This design was run with a modified .lib file in place of the original IHP SG13G2 PDK's. Gate delays, capacitances and power were changed (see the excerpt below), so these are not the results of the original IHP SG13G2. The PDK's .lef, .gds and wire RC files are unchanged.

### src/rtl/ps2_scancode_history.sv
// PS/2 receiver with E0/F0 prefix decode, DEPTH-byte history and hex display; byte pulses 1 clk after stop-bit event, no backpressure.
// Optional PS2_BREAK_FILTER_EN: history records only key presses instead of every accepted byte.
module hex_decoder (
   input  logic [3:0] hex,
   output logic [6:0] seg
);
   // Active-low segments, bit order {g,f,e,d,c,b,a}
   always_comb begin
      seg = 7'b1111111;
      case (hex)
         4'h0: seg = 7'b1000000;
         4'h1: seg = 7'b1111001;
         4'h2: seg = 7'b0100100;
         4'h3: seg = 7'b0110000;
         4'h4: seg = 7'b0011001;
         4'h5: seg = 7'b0010010;
         4'h6: seg = 7'b0000010;
         4'h7: seg = 7'b1111000;
         4'h8: seg = 7'b0000000;
         4'h9: seg = 7'b0010000;
         4'hA: seg = 7'b0001000;
         4'hB: seg = 7'b0000011;
         4'hC: seg = 7'b1000110;
         4'hD: seg = 7'b0100001;
         4'hE: seg = 7'b0000110;
         4'hF: seg = 7'b0001110;
         default: seg = 7'b1111111;
      endcase
   end
endmodule

module ps2_scancode_history #(
   parameter int DEPTH          = 2,
   parameter int TIMEOUT_CYCLES = 50000
) (
   input  logic                 clock,
   input  logic                 reset,
   input  logic                 ps2_clock,
   input  logic                 ps2_data,
   output logic [7:0]           code_out,
   output logic                 code_valid,
   output logic                 key_valid,
   output logic                 code_ext,
   output logic                 code_break,
   output logic                 frame_error,
   output logic [8*DEPTH-1:0]   history,
   output logic [14*DEPTH-1:0]  segments
);
   localparam int CW = $clog2(TIMEOUT_CYCLES + 1);
   localparam logic [CW-1:0] TO_LAST = CW'(TIMEOUT_CYCLES - 1);

   typedef enum logic [1:0] {IDLE, DATA, PARITY, STOP} state_t;

   state_t             state;
   logic               clk_s1, clk_s2, clk_prev;
   logic               dat_s1, dat_s2;
   logic [2:0]         bit_cnt;
   logic [7:0]         shift_dat;
   logic               parity_bit;
   logic [CW-1:0]      to_cnt;
   logic               ext_pend, brk_pend;
   logic               bit_evt, frame_ok, accept, is_prefix, push;
   logic [8*DEPTH-1:0] hist_next;

   always_comb begin
      bit_evt   = clk_prev & ~clk_s2;
      frame_ok  = dat_s2 & (^{shift_dat, parity_bit});
      accept    = (state == STOP) && bit_evt && frame_ok;
      is_prefix = (shift_dat == 8'hE0) || (shift_dat == 8'hF0);
`ifdef PS2_BREAK_FILTER_EN
      push      = accept && !is_prefix && !brk_pend;
`else
      push      = accept;
`endif
      // Shift-then-overwrite keeps DEPTH=1 legal without a negative slice
      hist_next      = history << 8;
      hist_next[7:0] = shift_dat;
   end

   always_ff @(posedge clock) begin
      if (reset) begin
         state       <= IDLE;
         clk_s1      <= 1'b1;
         clk_s2      <= 1'b1;
         clk_prev    <= 1'b1;
         dat_s1      <= 1'b1;
         dat_s2      <= 1'b1;
         bit_cnt     <= '0;
         shift_dat   <= '0;
         parity_bit  <= 1'b0;
         to_cnt      <= '0;
         ext_pend    <= 1'b0;
         brk_pend    <= 1'b0;
         code_out    <= '0;
         code_valid  <= 1'b0;
         key_valid   <= 1'b0;
         code_ext    <= 1'b0;
         code_break  <= 1'b0;
         frame_error <= 1'b0;
         history     <= '0;
      end else begin
         clk_s1      <= ps2_clock;
         clk_s2      <= clk_s1;
         clk_prev    <= clk_s2;
         dat_s1      <= ps2_data;
         dat_s2      <= dat_s1;
         code_valid  <= 1'b0;
         key_valid   <= 1'b0;
         frame_error <= 1'b0;

         if (bit_evt) begin
            to_cnt <= '0;
            case (state)
               IDLE: if (!dat_s2) begin
                  state   <= DATA;
                  bit_cnt <= '0;
               end
               DATA: begin
                  shift_dat <= {dat_s2, shift_dat[7:1]};
                  bit_cnt   <= bit_cnt + 3'd1;
                  if (bit_cnt == 3'd7) state <= PARITY;
               end
               PARITY: begin
                  parity_bit <= dat_s2;
                  state      <= STOP;
               end
               STOP: begin
                  state <= IDLE;
                  if (frame_ok) begin
                     code_out   <= shift_dat;
                     code_valid <= 1'b1;
                     if (shift_dat == 8'hE0) ext_pend <= 1'b1;
                     else if (shift_dat == 8'hF0) brk_pend <= 1'b1;
                     else begin
                        key_valid  <= 1'b1;
                        code_ext   <= ext_pend;
                        code_break <= brk_pend;
                        ext_pend   <= 1'b0;
                        brk_pend   <= 1'b0;
                     end
                  end else begin
                     frame_error <= 1'b1;
                  end
               end
               default: state <= IDLE;
            endcase
         end else if (state != IDLE) begin
            if (to_cnt == TO_LAST) begin
               state       <= IDLE;
               frame_error <= 1'b1;
               to_cnt      <= '0;
            end else begin
               to_cnt <= to_cnt + CW'(1);
            end
         end else begin
            to_cnt <= '0;
         end

         if (push) history <= hist_next;
      end
   end

   for (genvar i = 0; i < DEPTH; i++) begin : g_digit
      hex_decoder u_lo (.hex(history[8*i +: 4]),     .seg(segments[14*i +: 7]));
      hex_decoder u_hi (.hex(history[8*i + 4 +: 4]), .seg(segments[14*i + 7 +: 7]));
   end
endmodule

### config.mk
export PLATFORM = ihp-sg13g2
export DESIGN_NAME = ps2_scancode_history
export DESIGN_NICKNAME = d
export VERILOG_FILES = /design/src/rtl/ps2_scancode_history.sv
export SDC_FILE = /design/constraint.sdc
export NUM_CORES = 1
export LEC_CHECK = 0
export BUFFER_PORTS_ARGS = -buffer_cell sg13g2_buf_2
export CAP_MARGIN = 20
export CORE_AREA = 25 25 202 249
export DETAILED_ROUTE_END_ITERATION = 10
export DIE_AREA = 0 0 227 274
export LIB_FILES = /design/modified/sg13g2_stdcell_typ_1p20V_25C.lib
export PLACE_DENSITY = 0.4
export SLEW_MARGIN = 10
export SYNTH_ARGS = -nofsm -noshare
export SYNTH_HDL_FRONTEND = slang
export SYNTH_SLANG_ARGS = --single-unit
### constraint.sdc
create_clock -name clock -period 2 [get_ports clock]
set_input_delay 0.4 -clock clock [delete_from_list [all_inputs] [get_ports clock]]
set_output_delay 0.4 -clock clock [all_outputs]
set_load 0.02 [all_outputs]
### ihp-sg13g2_excerpts/config.mk
# Some lines of ihp-sg13g2/config.mk
# A value set with ?= is a default, which the design's own settings replace.
export DONT_USE_CELLS += \
sg13g2_lgcp_1 \
sg13g2_sighold \
sg13g2_slgcp_1 \
sg13g2_dfrbp_2
export IO_PLACER_V ?= Metal2
export IO_PLACER_H ?= Metal3
export MIN_ROUTING_LAYER    ?= Metal2
export MAX_ROUTING_LAYER    ?= Metal5
### ihp-sg13g2_excerpts/tech.lef
# Some lines of ihp-sg13g2/lef/sg13g2_tech.lef
LAYER Metal1
  TYPE ROUTING ;
  DIRECTION HORIZONTAL ;
  PITCH 0.42 ;
  WIDTH 0.16 ;
END Metal1
LAYER Metal2
  TYPE ROUTING ;
  DIRECTION VERTICAL ;
  PITCH 0.48 ;
  WIDTH 0.20 ;
END Metal2
LAYER Metal3
  TYPE ROUTING ;
  DIRECTION HORIZONTAL ;
  PITCH 0.42 ;
  WIDTH 0.20 ;
END Metal3
LAYER Metal4
  TYPE ROUTING ;
  DIRECTION VERTICAL ;
  PITCH 0.48 ;
  WIDTH 0.20 ;
END Metal4
LAYER Metal5
  TYPE ROUTING ;
  DIRECTION HORIZONTAL ;
  PITCH 0.42 ;
  WIDTH 0.20 ;
END Metal5
# Some lines of ihp-sg13g2/lef/sg13g2_stdcell.lef
SITE CoreSite
  CLASS CORE ;
  SIZE 0.48 BY 3.78 ;
END CoreSite
### ihp-sg13g2_excerpts/setRC.tcl
# Some lines of ihp-sg13g2/setRC.tcl
# Resistance in kohm and capacitance in pF, per um of wire. Final timing uses extracted values instead.
set_layer_rc -layer Metal2 -resistance 2.53519E-03 -capacitance 1.69121E-04
set_layer_rc -layer Metal3 -resistance 1.54329E-03 -capacitance 1.82832E-04
set_layer_rc -layer Metal4 -resistance 6.31424E-04 -capacitance 1.66454E-04
set_layer_rc -layer Metal5 -resistance 6.84051E-04 -capacitance 8.57431E-05
set_wire_rc -signal -resistance 2.07259E-03 -capacitance 1.73072E-04
set_wire_rc -clock -resistance 2.48603E-03 -capacitance 1.44812E-04
### ihp-sg13g2_excerpts/modified/cells.lib
/* modified .lib (not the original values) */
/* An excerpt, not the whole library; the values are the modified ones that the flow read. It holds,
   for a selection of cell families, the type with the most total area after synthesis of the first
   run. Some cells of the worst setup path after synthesis of the first run are included. Some of
   that path's arcs have their delay table, with only the index points near the path's slews and
   loads. Where several tables fit an arc's edges, the slowest sets its delay; tables that set no
   delay on this path are left out. The other tables are samples, cut to their first index points.
   Other cells, attributes and tables are omitted. */
/* /design/modified/sg13g2_stdcell_typ_1p20V_25C.lib (modified) */
library (sg13g2_stdcell_typ_1p20V_25C) {
  delay_model : table_lookup;
  capacitive_load_unit (1,pf);
  leakage_power_unit : "1pW";
  time_unit : "1ns";
  voltage_unit : "1V";
  nom_voltage : 1.2;
  power_lut_template (POWER_7x7ds1) {
    variable_1 : input_transition_time;
    variable_2 : total_output_net_capacitance;
  }
  lu_table_template (TIMING_DELAY_7x7ds1) {
    variable_1 : input_net_transition;
    variable_2 : total_output_net_capacitance;
  }
  power_lut_template (passive_POWER_7x1ds1) {
    variable_1 : input_transition_time;
  }
  cell (sg13g2_a21oi_1) {
    area : 9.072;
    cell_leakage_power : 144.241;
    pin (Y) {
      direction : "output";
      function : "!((A1*A2)+B1)";
      internal_power () {
        related_pin : "B1";
        rise_power (POWER_7x7ds1) {
          index_1 ("0.0186, 0.0966, 0.174");
          index_2 ("0.001, 0.0234, 0.039");
          values ( \
            "0.00132287, 0.00158681, 0.00156246", \
            "0.0012878, 0.00144001, 0.00146834", \
            "0.00137864, 0.00139485, 0.00142995" \
          );
        }
      }
    }
    pin (A1) {
      direction : "input";
      capacitance : 0.00388796;
    }
    pin (A2) {
      direction : "input";
      capacitance : 0.00393384;
    }
    pin (B1) {
      direction : "input";
      capacitance : 0.00371299;
    }
  }
  cell (sg13g2_a221oi_1) {
    area : 14.5152;
    pin (Y) {
      direction : "output";
      function : "!((A1*A2)+(B1*B2)+C1)";
      timing () {
        related_pin : "B2";
        timing_sense : negative_unate;
        timing_type : combinational;
        when : "(A1 * !A2 * B1 * !C1)";
        cell_rise (TIMING_DELAY_7x7ds1) {
          index_1 ("0.0186, 0.0966");
          index_2 ("0.001, 0.0234");
          values ( \
            "0.13095, 0.374418", \
            "0.166246, 0.41186" \
          );
        }
      }
    }
    pin (A1) {
      direction : "input";
      capacitance : 0.00382685;
    }
    pin (A2) {
      direction : "input";
      capacitance : 0.00387319;
    }
    pin (B1) {
      direction : "input";
      capacitance : 0.00377264;
    }
    pin (B2) {
      direction : "input";
      capacitance : 0.00389656;
    }
    pin (C1) {
      direction : "input";
      capacitance : 0.00368411;
    }
  }
  cell (sg13g2_and2_1) {
    area : 9.072;
    cell_leakage_power : 86.6943;
    pin (X) {
      direction : "output";
      function : "(A*B)";
      timing () {
        related_pin : "A";
        timing_sense : positive_unate;
        timing_type : combinational;
        cell_rise (TIMING_DELAY_7x7ds1) {
          index_1 ("0.0186, 0.0966, 0.174");
          index_2 ("0.001, 0.0234");
          values ( \
            "0.0643086, 0.13103", \
            "0.0955326, 0.163198", \
            "0.116023, 0.184489" \
          );
        }
      }
    }
    pin (A) {
      direction : "input";
      capacitance : 0.00300022;
    }
    pin (B) {
      direction : "input";
      capacitance : 0.00299262;
    }
  }
  cell (sg13g2_buf_1) {
    area : 7.2576;
    cell_leakage_power : 132.38;
    pin (X) {
      direction : "output";
      function : "A";
    }
    pin (A) {
      direction : "input";
      capacitance : 0.00269343;
    }
  }
  cell (sg13g2_buf_8) {
    area : 23.5872;
    pin (X) {
      direction : "output";
      function : "A";
      timing () {
        related_pin : "A";
        timing_sense : positive_unate;
        timing_type : combinational;
        cell_fall (TIMING_DELAY_7x7ds1) {
          index_1 ("0.0966, 0.174, 0.3294");
          index_2 ("0.001, 0.1872, 0.312");
          values ( \
            "0.130257, 0.217036, 0.263548", \
            "0.162418, 0.25201, 0.298541", \
            "0.208876, 0.304823, 0.351432" \
          );
        }
      }
    }
    pin (A) {
      direction : "input";
      capacitance : 0.0101933;
    }
  }
  cell (sg13g2_dfrbpq_1) {
    area : 48.9888;
    cell_leakage_power : 449.254;
    pin (Q) {
      direction : "output";
      function : "IQ";
      timing () {
        related_pin : "CLK";
        timing_sense : non_unate;
        timing_type : rising_edge;
        cell_rise (TIMING_DELAY_7x7ds1) {
          index_1 ("0.0186, 0.0966");
          index_2 ("0.0234, 0.039");
          values ( \
            "0.261436, 0.312549", \
            "0.306448, 0.357698" \
          );
        }
      }
    }
    pin (CLK) {
      direction : "input";
      capacitance : 0.00293586;
      internal_power () {
        rise_power (passive_POWER_7x1ds1) {
          index_1 ("0.0186, 0.0966");
          values ( \
            "0.00850604, 0.00820859" \
          );
        }
      }
    }
    pin (D) {
      direction : "input";
      capacitance : 0.0015048;
    }
    pin (RESET_B) {
      direction : "input";
      capacitance : 0.00539186;
    }
    ff (IQ,IQN) {
      clear : "RESET_B'";
      clocked_on : "CLK";
      next_state : "D";
    }
  }
  cell (sg13g2_inv_1) {
    area : 5.4432;
    cell_leakage_power : 56.7029;
    pin (Y) {
      direction : "output";
      function : "!(A)";
      timing () {
        related_pin : "A";
        timing_sense : negative_unate;
        timing_type : combinational;
        cell_rise (TIMING_DELAY_7x7ds1) {
          index_1 ("0.0186, 0.0966, 0.174");
          index_2 ("0.001, 0.0234");
          values ( \
            "0.0263228, 0.108668", \
            "0.0509868, 0.163045", \
            "0.0633079, 0.206118" \
          );
        }
      }
    }
    pin (A) {
      direction : "input";
      capacitance : 0.00266673;
    }
  }
  cell (sg13g2_mux2_1) {
    area : 18.144;
    cell_leakage_power : 221.705;
    pin (X) {
      direction : "output";
      function : "(!S*A0)+(S*A1)";
      timing () {
        related_pin : "A0";
        timing_sense : positive_unate;
        timing_type : combinational;
        cell_rise (TIMING_DELAY_7x7ds1) {
          index_1 ("0.0186, 0.0966");
          index_2 ("0.001, 0.0234");
          values ( \
            "0.0645429, 0.122237", \
            "0.0935559, 0.151521" \
          );
        }
      }
    }
    pin (A0) {
      direction : "input";
      capacitance : 0.00291958;
    }
    pin (A1) {
      direction : "input";
      capacitance : 0.00302884;
    }
    pin (S) {
      direction : "input";
      capacitance : 0.00530283;
    }
  }
  cell (sg13g2_nand2_1) {
    area : 7.2576;
    cell_leakage_power : 47.9349;
    pin (Y) {
      direction : "output";
      function : "!(A*B)";
      timing () {
        related_pin : "A";
        timing_sense : negative_unate;
        timing_type : combinational;
        cell_rise (TIMING_DELAY_7x7ds1) {
          index_1 ("0.0186, 0.0966, 0.174");
          index_2 ("0.001, 0.0234, 0.039");
          values ( \
            "0.0243083, 0.0929405, 0.139203", \
            "0.046765, 0.138579, 0.186491", \
            "0.0579719, 0.17474, 0.228374" \
          );
        }
      }
    }
    pin (A) {
      direction : "input";
      capacitance : 0.00245304;
    }
    pin (B) {
      direction : "input";
      capacitance : 0.0025314;
    }
  }
  cell (sg13g2_nor2_1) {
    area : 7.2576;
    cell_leakage_power : 48.9249;
    pin (Y) {
      direction : "output";
      function : "!(A+B)";
      internal_power () {
        related_pin : "B";
        rise_power (POWER_7x7ds1) {
          index_1 ("0.0186, 0.0966, 0.174");
          index_2 ("0.001, 0.0234");
          values ( \
            "0.00178203, 0.00211535", \
            "0.00171549, 0.00191327", \
            "0.00183842, 0.00189563" \
          );
        }
      }
    }
    pin (A) {
      direction : "input";
      capacitance : 0.00282783;
    }
    pin (B) {
      direction : "input";
      capacitance : 0.00271473;
    }
  }
  cell (sg13g2_nor2_2) {
    area : 10.8864;
    pin (Y) {
      direction : "output";
      function : "!(A+B)";
      timing () {
        related_pin : "A";
        timing_sense : negative_unate;
        timing_type : combinational;
        cell_fall (TIMING_DELAY_7x7ds1) {
          index_1 ("0.0966, 0.174, 0.3294");
          index_2 ("0.0234, 0.039, 0.0648");
          values ( \
            "0.112199, 0.138702, 0.177665", \
            "0.146141, 0.179441, 0.225662", \
            "0.195856, 0.240018, 0.300321" \
          );
        }
      }
    }
    pin (A) {
      direction : "input";
      capacitance : 0.00539709;
    }
    pin (B) {
      direction : "input";
      capacitance : 0.00521202;
    }
  }
  cell (sg13g2_o21ai_1) {
    area : 9.072;
    cell_leakage_power : 127.906;
    pin (Y) {
      direction : "output";
      function : "!((A1+A2)*B1)";
      timing () {
        related_pin : "A2";
        timing_sense : negative_unate;
        timing_type : combinational;
        cell_fall (TIMING_DELAY_7x7ds1) {
          index_1 ("0.0966, 0.174");
          index_2 ("0.001, 0.0234");
          values ( \
            "0.0706991, 0.190677", \
            "0.0850566, 0.223347" \
          );
        }
      }
    }
    pin (A1) {
      direction : "input";
      capacitance : 0.00330412;
    }
    pin (A2) {
      direction : "input";
      capacitance : 0.00327379;
    }
    pin (B1) {
      direction : "input";
      capacitance : 0.00314544;
    }
  }
  cell (sg13g2_or2_1) {
    area : 9.072;
    cell_leakage_power : 79.2775;
    pin (X) {
      direction : "output";
      function : "(A+B)";
    }
    pin (A) {
      direction : "input";
      capacitance : 0.00291312;
    }
    pin (B) {
      direction : "input";
      capacitance : 0.0027106;
    }
  }
  cell (sg13g2_or2_2) {
    area : 10.8864;
    pin (X) {
      direction : "output";
      function : "(A+B)";
      timing () {
        related_pin : "A";
        timing_sense : positive_unate;
        timing_type : combinational;
        cell_fall (TIMING_DELAY_7x7ds1) {
          index_1 ("0.0186, 0.0966, 0.174");
          index_2 ("0.001, 0.0468");
          values ( \
            "0.126597, 0.208969", \
            "0.158786, 0.241706", \
            "0.183657, 0.267709" \
          );
        }
      }
    }
    pin (A) {
      direction : "input";
      capacitance : 0.00289819;
    }
    pin (B) {
      direction : "input";
      capacitance : 0.00269468;
    }
  }
  cell (sg13g2_tiehi) {
    area : 7.2576;
    cell_leakage_power : 65.034;
    pin (L_HI) {
      direction : "output";
      function : "1";
    }
  }
  cell (sg13g2_xnor2_1) {
    area : 14.5152;
    cell_leakage_power : 206.453;
    pin (Y) {
      direction : "output";
      function : "!(A^B)";
      timing () {
        related_pin : "A";
        timing_sense : positive_unate;
        timing_type : combinational;
        when : "B";
        cell_rise (TIMING_DELAY_7x7ds1) {
          index_1 ("0.0966, 0.174");
          index_2 ("0.001, 0.0234");
          values ( \
            "0.128848, 0.214363", \
            "0.15513, 0.242022" \
          );
        }
      }
    }
    pin (A) {
      direction : "input";
      capacitance : 0.00489096;
    }
    pin (B) {
      direction : "input";
      capacitance : 0.00442683;
    }
  }
}
The following results are with the modified .lib, not the original.
# Use of the excerpt's cells after synthesis of the first run
# synth_cells_by_type
cell_type,n,area_um2
dfrbpq_1,86,4213.0
a21oi_1,51,462.7
nor2_1,60,435.5
nand2_1,58,420.9
o21ai_1,42,381.0
xnor2_1,20,290.3
mux2_1,15,272.2
buf_1,24,174.2
buf_8,6,141.5
inv_1,19,103.4
or2_1,9,81.6
a221oi_1,5,72.6
and2_1,8,72.6
nor2_2,1,10.9
or2_2,1,10.9
tiehi,1,7.3
other types (22),141,1681.7
all cells,547,8832.2

# Slew, load and delay along the worst setup path after synthesis of the first run
# OpenSTA, ideal clock, no wires.
# synth_launch
path_type,flip-flop to flip-flop
launch_clk_at_ns,0.0000
# synth_arcs
cell_type,pins,edge_in_out,in_slew_ns,fanout,load_pF,arc_delay_ns
dfrbpq_1,CLK -> Q,rise -> rise,0.0000,7,0.0242,0.2534
xnor2_1,A -> Y,rise -> rise,0.1256,1,0.0049,0.1537
xnor2_1,A -> Y,rise -> rise,0.0993,1,0.0044,0.1429
xnor2_1,B -> Y,rise -> rise,0.0966,2,0.0090,0.1558
xor2_1,B -> X,rise -> rise,0.1398,6,0.0211,0.2920
nor2_2,A -> Y,rise -> fall,0.2547,4,0.0258,0.1778
buf_8,A -> X,fall -> fall,0.1226,10,0.0606,0.1692
buf_16,A -> X,fall -> fall,0.0535,10,0.0323,0.1109
or2_2,A -> X,fall -> fall,0.0302,1,0.0038,0.1364
a221oi_1,B2 -> Y,fall -> rise,0.0366,1,0.0035,0.1659
o21ai_1,A2 -> Y,rise -> fall,0.1387,1,0.0015,0.0815
# synth_capture
t_arrival_ns,1.8395
required_time_ns,1.8504
setup_slack_ns,0.0109

The following results are with the modified .lib, not the original.
==> flow_summary.ini, run 1 <==
[clock_network]
htreeDepth = 4
cts_tree = built
clock_sinks = 86
numCtsBuffers = 17
insertion_delay_ns = 0.44
clk_path_buf_depth = 2
clk_pin_slew_ns = 0.04
root_buffer = buf_8

[yosys]
seq_area_frac_synth = 0.477
synthDistinctLibCells = 38
synth_comb_area_leader = simple AND/OR/NAND/NOR gates
synthFlopType = dfrbpq_1
synthCells = 547
synthXorXnorAreaFrac = 0.0477
yosysTopAreaCell = dfrbpq_1
synth-compound-area-share = 0.131
synth_top_area_frac = 0.477
ys_ff_latch = 86
synth_area_leaders = dfrbpq_1 (48%), a21oi_1 (5.2%), nor2_1 (4.9%), nand2_1 (4.8%), o21ai_1 (4.3%)
synthesis.area_um2 = 8830
synth-simple-area-share = 0.216
syn_avg_cell_area_um2 = 16.1
synthMuxAreaShare = 0.0489
yosysWarnings = 1

[route]
wirelength_um = 18800
drtIter0Drc = 187
drc = 0
dr.pass1.iters = 4
antenna_left = 0
wl_per_cell_um = 23.6
via_count = 4334
drt-vias-per-instance = 5.45

[grt]
groute.usage.overall = 0.0405
grt_util_metal3 = 0.0658
antenna_found_initial = 0
grt_first_pass_wirelength_um = 28900
metal4_usage = 0
grtUsagemetal2 = 0.0995
top_usage_layer = Metal2
grt_max_degree = 17
grt_pass1_vias = 4415
overflow = 0

[timing]
finClkSkew_ns = 0.00503
setup_tns_ns = -1.79
relSlewSlack = 0.759
tightest_slew_ns = 0.604
holdWs_ns = 0.157
fmax_ghz = 0.468
drv_fanout = 1
timing.final.ws_setup_ns = -0.138
rsz0062_at_grt = yes
finalSetupViolations = 27
final_max_slew_viol_count = 0
hold_violations = 0
fin_crit_sh = 1.07
fin_crit_ns = 2.14

[finish]
synthToLayoutAreaGrowth_pct = 31.8
mostFrequentLayoutCell = buf_2
diodes = 0
nets = 791
fillers = 2651
final_cell_mix = buf_2 (90), buf_1 (89), tiehi (86)
drive_gt1_frac = 0.235

[floorplan]
coreArea_um2 = 38600
taps = 0
ios = 61
die_area_um2 = 62200
fp.dieW_um = 227
die_h_um = 274
rows = 58
start_util = 0.229

[pwr]
switching_share = 0.209
pwr_density_cell_nw_per_um2 = 275
power.share.combinational = 0.016
peakVddDrop_uv = 12600
p_clk_frac = 0.430
sequentialPowerShare = 0.554
p_leak_nw = 1930
internal_power_w = 0.00253
switching_power_w = 0.000669

[outcome]
violations = fanout limit, setup timing
status = finished with violations

[worst_setup_path]
crit_chain = xnor2_1 -> xnor2_1 -> xnor2_1 -> xor2_1 -> nor2_2 -> buf_2 -> mux2_2 -> buf_2 -> nor2_2 -> a21oi_2 -> o21ai_1
slowest_stage = dfrbpq_1
path_class = register to register
path_common_cell = xnor2_1
crit_family = XOR/XNOR gates
start_kind = register
arrival_ns = 2.39
critPathMaxStageDelay_ns = 0.23
end_kind = register
cp.required_ns = 2.25
cp_num_buf_inv = 2
critPathMaxFanout = 6

[min_path]
hold_path.class = input pin to register

[place]
place.port_buffers = 60
hpwl_um = 14300
gp_congestion = 0.505

[flow_run]
drv_cap = 0
[Yosys cell counts, types with 12 or more instances]
cell      count
inv_1        19
a21oi_1      51
o21ai_1      42
mux2_1       15
xnor2_1      20
nor3_1       17
buf_1        24
nand3_1      22
nor2_1       60
nand2_1      58
buf_4        12
dfrbpq_1     86
[layout make-up]
cell class,count,area [um2],share of cell area
sequential,86,4210,0.362
multi-input combinational,391,4080,0.351
timing repair buffer,184,1730,0.149
clock buffer,27,840,0.0722
tie,86,624,0.0536
inverter,21,145,0.0125
[stage by stage]
step / utilization / cells / power (W) / setup slack, ns / cell area, um2
2_1_floorplan: - / 632 / 0.00183 / 0.0109 / 9450
3_3_place_gp: 0.264 / 746 / 0.00184 / -0.179 / 10200
3_5_place_dp: 0.264 / 746 / 0.00184 / -0.219 / 10200
4_1_cts: 0.292 / 787 / 0.00326 / -0.109 / 11300
5_1_grt: 0.301 / 795 / 0.00333 / -0.307 / 11600
6_report: 0.301 / 795 / 0.00320 / -0.138 / 11600
[per-layer routing]
metal | wire length (um) | vias to the layer above
Metal5 | 0 | -
Metal4 | 461 | 0
Metal3 | 8180 | 103
Metal2 | 10200 | 1919
Metal1 | - | 2312
[registers in the layout, summed over array words and instances (netlist names)]
name and count:
state 2, g_digit.u_hi.seg 14, clk_prev 1, shift_dat 8, to_cnt 16, dat_s1 1
g_digit.u_lo.seg 14, history 11, brk_pend 1, code_out 5, code_valid 1, clk_s2 1
ext_pend 1, parity_bit 1, bit_cnt 3, clk_s1 1, frame_error 1, code_break 1
key_valid 1, code_ext 1, dat_s2 1
[power groups by stage]
| stage | registers, W | logic, W | clock network, W |
|---|---|---|---|
| floorplan | 0.00180 | 0.0000356 | 0 |
| global placement | 0.00180 | 0.0000464 | 0 |
| detailed placement | 0.00180 | 0.0000466 | 0 |
| CTS | 0.00177 | 0.0000476 | 0.00144 |
| global route | 0.00177 | 0.0000582 | 0.00150 |
| finish | 0.00177 | 0.0000498 | 0.00138 |
[worst paths after layout]
| check | start | to | slack [ns] | cells after the start |
|---|---|---|---|---|
| max | shift_dat[0]$_SDFFE_PP0P_ | g_digit[0].u_lo.seg[6]$_DFF_P_ | -0.14 | 11 |
| min | ps2_clock | clk_s1$_SDFF_PP1_ | 0.16 | 2 |
| max reg2reg | shift_dat[0]$_SDFFE_PP0P_ | g_digit[0].u_lo.seg[6]$_DFF_P_ | -0.14 | 11 |
| min reg2reg | dat_s1$_SDFF_PP1_ | dat_s2$_SDFF_PP1_ | 0.34 | 1 |
[logic make-up after synthesis]
family	count (synthesis)
and+or+nand+nor	222
AOI/OAI and AO/OA	117
DFF	86
buffers and inverters	69
xor gates and xnor gates	29
muxes	23
other	1
[timing repair]
action,in CTS,in global routing
hold buffers,0,0
gates resized for setup,31,49
setup buffers,15,10
endpoints found under the setup margin,31,45
pin swaps,17,13
Note: power is estimated with default switching activity, not from simulation.
==> run 2: changes to the inputs <==
- ABC_AREA: not set -> 1
- CORE_AREA: 25 25 202 249 -> 25 25 192 236
- DIE_AREA: 0 0 227 274 -> 0 0 217 261
- GPL_ROUTABILITY_DRIVEN: not set -> 0
- PLACE_DENSITY: 0.4 -> not set
The following results are with the modified .lib, not the original.
==> run 2 against run 1 <==
  * The flow finishes with violations (fanout limit)
  * Synthesized cell count down 2.6%
  * Sequential cell count unchanged
  * Clock-buffer cell count unchanged
==> flow_summary.ini, run 2 <==
[finish]
final_cell_mix = nand2_1 (99), tiehi (86), buf_2 (86)
nets = 722
mostFrequentLayoutCell = nand2_1
multi_input_area_um2 = 3000
largest_register_ffs = 16
regMostFlops = to_cnt
fillers = 2369
drive_gt1_frac = 0.244
regArea_um2 = 4230
diodes = 0
synthToLayoutAreaGrowth_pct = 28.7

[timing]
final_max_slew_viol_count = 0
finalSetupViolations = 0
setup_tns_ns = 0
tightest_slew_ns = 0.274
hold_violations = 0
finClkSkew_ns = 0.00957
fmax_ghz = 0.526
relSlewSlack = 0.891
drv_fanout = 1
holdWs_ns = 0.182
rsz0062_at_grt = yes
fin_crit_sh = 0.951
fin_crit_ns = 1.90

[floorplan]
fp.dieW_um = 217
taps = 0
coreArea_um2 = 34600
ios = 61
rows = 55
start_util = 0.227
die_h_um = 261
die_area_um2 = 56600

[grt]
top_usage_layer = Metal2
grt_pass1_vias = 3501
grt_max_degree = 17
overflow = 0
antenna_found_initial = 0
grt_first_pass_wirelength_um = 22700
groute.usage.overall = 0.0353
grt_util_metal3 = 0.0501
grtUsagemetal2 = 0.0953
metal4_usage = 0.000691

[yosys]
yosysWarnings = 1
synth_common_cells = nand2_1 (119), dfrbpq_1 (86), inv_1 (73)
synth_top_area_frac = 0.535
syn_avg_cell_area_um2 = 14.8
yosysTopAreaCell = dfrbpq_1
synth_area_leaders = dfrbpq_1 (54%), nand2_1 (11%), nand3_1 (5.3%), inv_1 (5.0%), o21ai_1 (4.5%)
synthDistinctLibCells = 29
synthFlopType = dfrbpq_1
ys_ff_latch = 86
synth_most_common_cell = nand2_1
synthCells = 533
seq_area_frac_synth = 0.535
synthesis.area_um2 = 7870

[clock_network]
clk_path_buf_depth = 2
cts_tree = built
clk_pin_slew_ns = 0.04
insertion_delay_ns = 0.44
holdBufCountCts = 0
clock_sinks = 86
numCtsBuffers = 17
root_buffer = buf_8
htreeDepth = 4

[route]
via_count = 3670
antenna_left = 0
wl_per_cell_um = 20.9
dr.pass1.iters = 4
drc = 0
wirelength_um = 15200
drtIter0Drc = 158
drt-vias-per-instance = 5.06

[flow_run]
drv_cap = 0

[outcome]
status = finished with violations
violations = fanout limit

[pwr]
pwr_density_cell_nw_per_um2 = 312
internal_power_w = 0.00253
peakVddDrop_uv = 8840
switching_power_w = 0.000635
switching_share = 0.201
p_clk_frac = 0.427
p_leak_nw = 1740
power.share.combinational = 0.013
sequentialPowerShare = 0.561

[worst_setup_path]
cp.required_ns = 2.29
path_class = register to register
critPathMaxFanout = 5
start_kind = register
slowest_stage = dfrbpq_2
arrival_ns = 2.19
path_common_cell = nand2_1
critPathMaxStageDelay_ns = 0.25
end_kind = register
crit_chain = inv_4 -> nand2_2 -> nand3_1 -> nand3_1 -> nand2_1 -> nand2b_1 -> nand4_1 -> buf_2 -> nand2_1 -> nand3_1 -> buf_1 -> nand2_2 -> nand2_1 -> inv_1 -> nand2_1 -> nand2_1

[place]
place.port_buffers = 60
hpwl_um = 11800

[min_path]
hold_path.class = input pin to register
-- run 2: stage by stage --
step	setup slack (ns)	total power, W	utilization	cells	instance area (um2)
CTS	0.0341	0.00320	0.283	700	9790
finish	0.0986	0.00316	0.293	726	10100
global placement	0.0981	0.00183	0.258	673	8950
detailed placement	0.0642	0.00183	0.258	673	8950
global route	-0.101	0.00328	0.293	726	10100
floorplan	0.365	0.00183	-	618	8490
-- run 2: final timing paths --
check / start / to / slack [ns] / depth (start not counted)
max: shift_dat[7]$_SDFFE_PP0P_ / g_digit[0].u_hi.seg[3]$_DFF_P_ / 0.1 / 16
max reg2reg: shift_dat[7]$_SDFFE_PP0P_ / g_digit[0].u_hi.seg[3]$_DFF_P_ / 0.1 / 16
min: ps2_data / dat_s1$_SDFF_PP1_ / 0.18 / 2
min reg2reg: dat_s1$_SDFF_PP1_ / dat_s2$_SDFF_PP1_ / 0.32 / 1
-- run 2: logic make-up after synthesis --
kind of cell | count (synthesis) | synth area share
simple gates | 269 | 0.289
flops | 86 | 0.535
xor+xnor | 5 | 0.00922
other cells | 1 | 0.000922
buf+inv | 111 | 0.0929
compound gates | 61 | 0.0728
-- run 2: critical path, delay by kind of cell, from the launching register on --
kind / cells / cell delay (ns)
and+or+nand+nor: 12 / 1.02
buffers and inverters: 4 / 0.48
DFF: 1 / 0.25
-- run 2: final cells by class --
type | count | area share
clock buffers | 27 | 0.0829
multi-input cells | 335 | 0.297
repair buffers | 110 | 0.0940
flip-flops and latches | 86 | 0.418
inverters | 82 | 0.0474
tie cells | 86 | 0.0616
-- run 2: timing repair --
action	CTS	global route
gates resized for setup	0	50
setup buffers	0	26
setup endpoints to repair	0	30
-- run 2: power groups by stage --
stage	clock network [W]	logic [W]	registers [W]
4_1_cts	0.00139	0.0000377	0.00177
5_1_grt	0.00146	0.0000467	0.00177
3_5_place_dp	0	0.0000373	0.00180
6_report	0.00135	0.0000398	0.00177
3_3_place_gp	0	0.0000374	0.00180
2_1_floorplan	0	0.0000287	0.00180
-- run 2: routing by layer --
metal	wire length, um	part of all wire
Metal5	0	0
Metal4	501	0.033
Metal3	5830	0.38
Metal2	8870	0.58
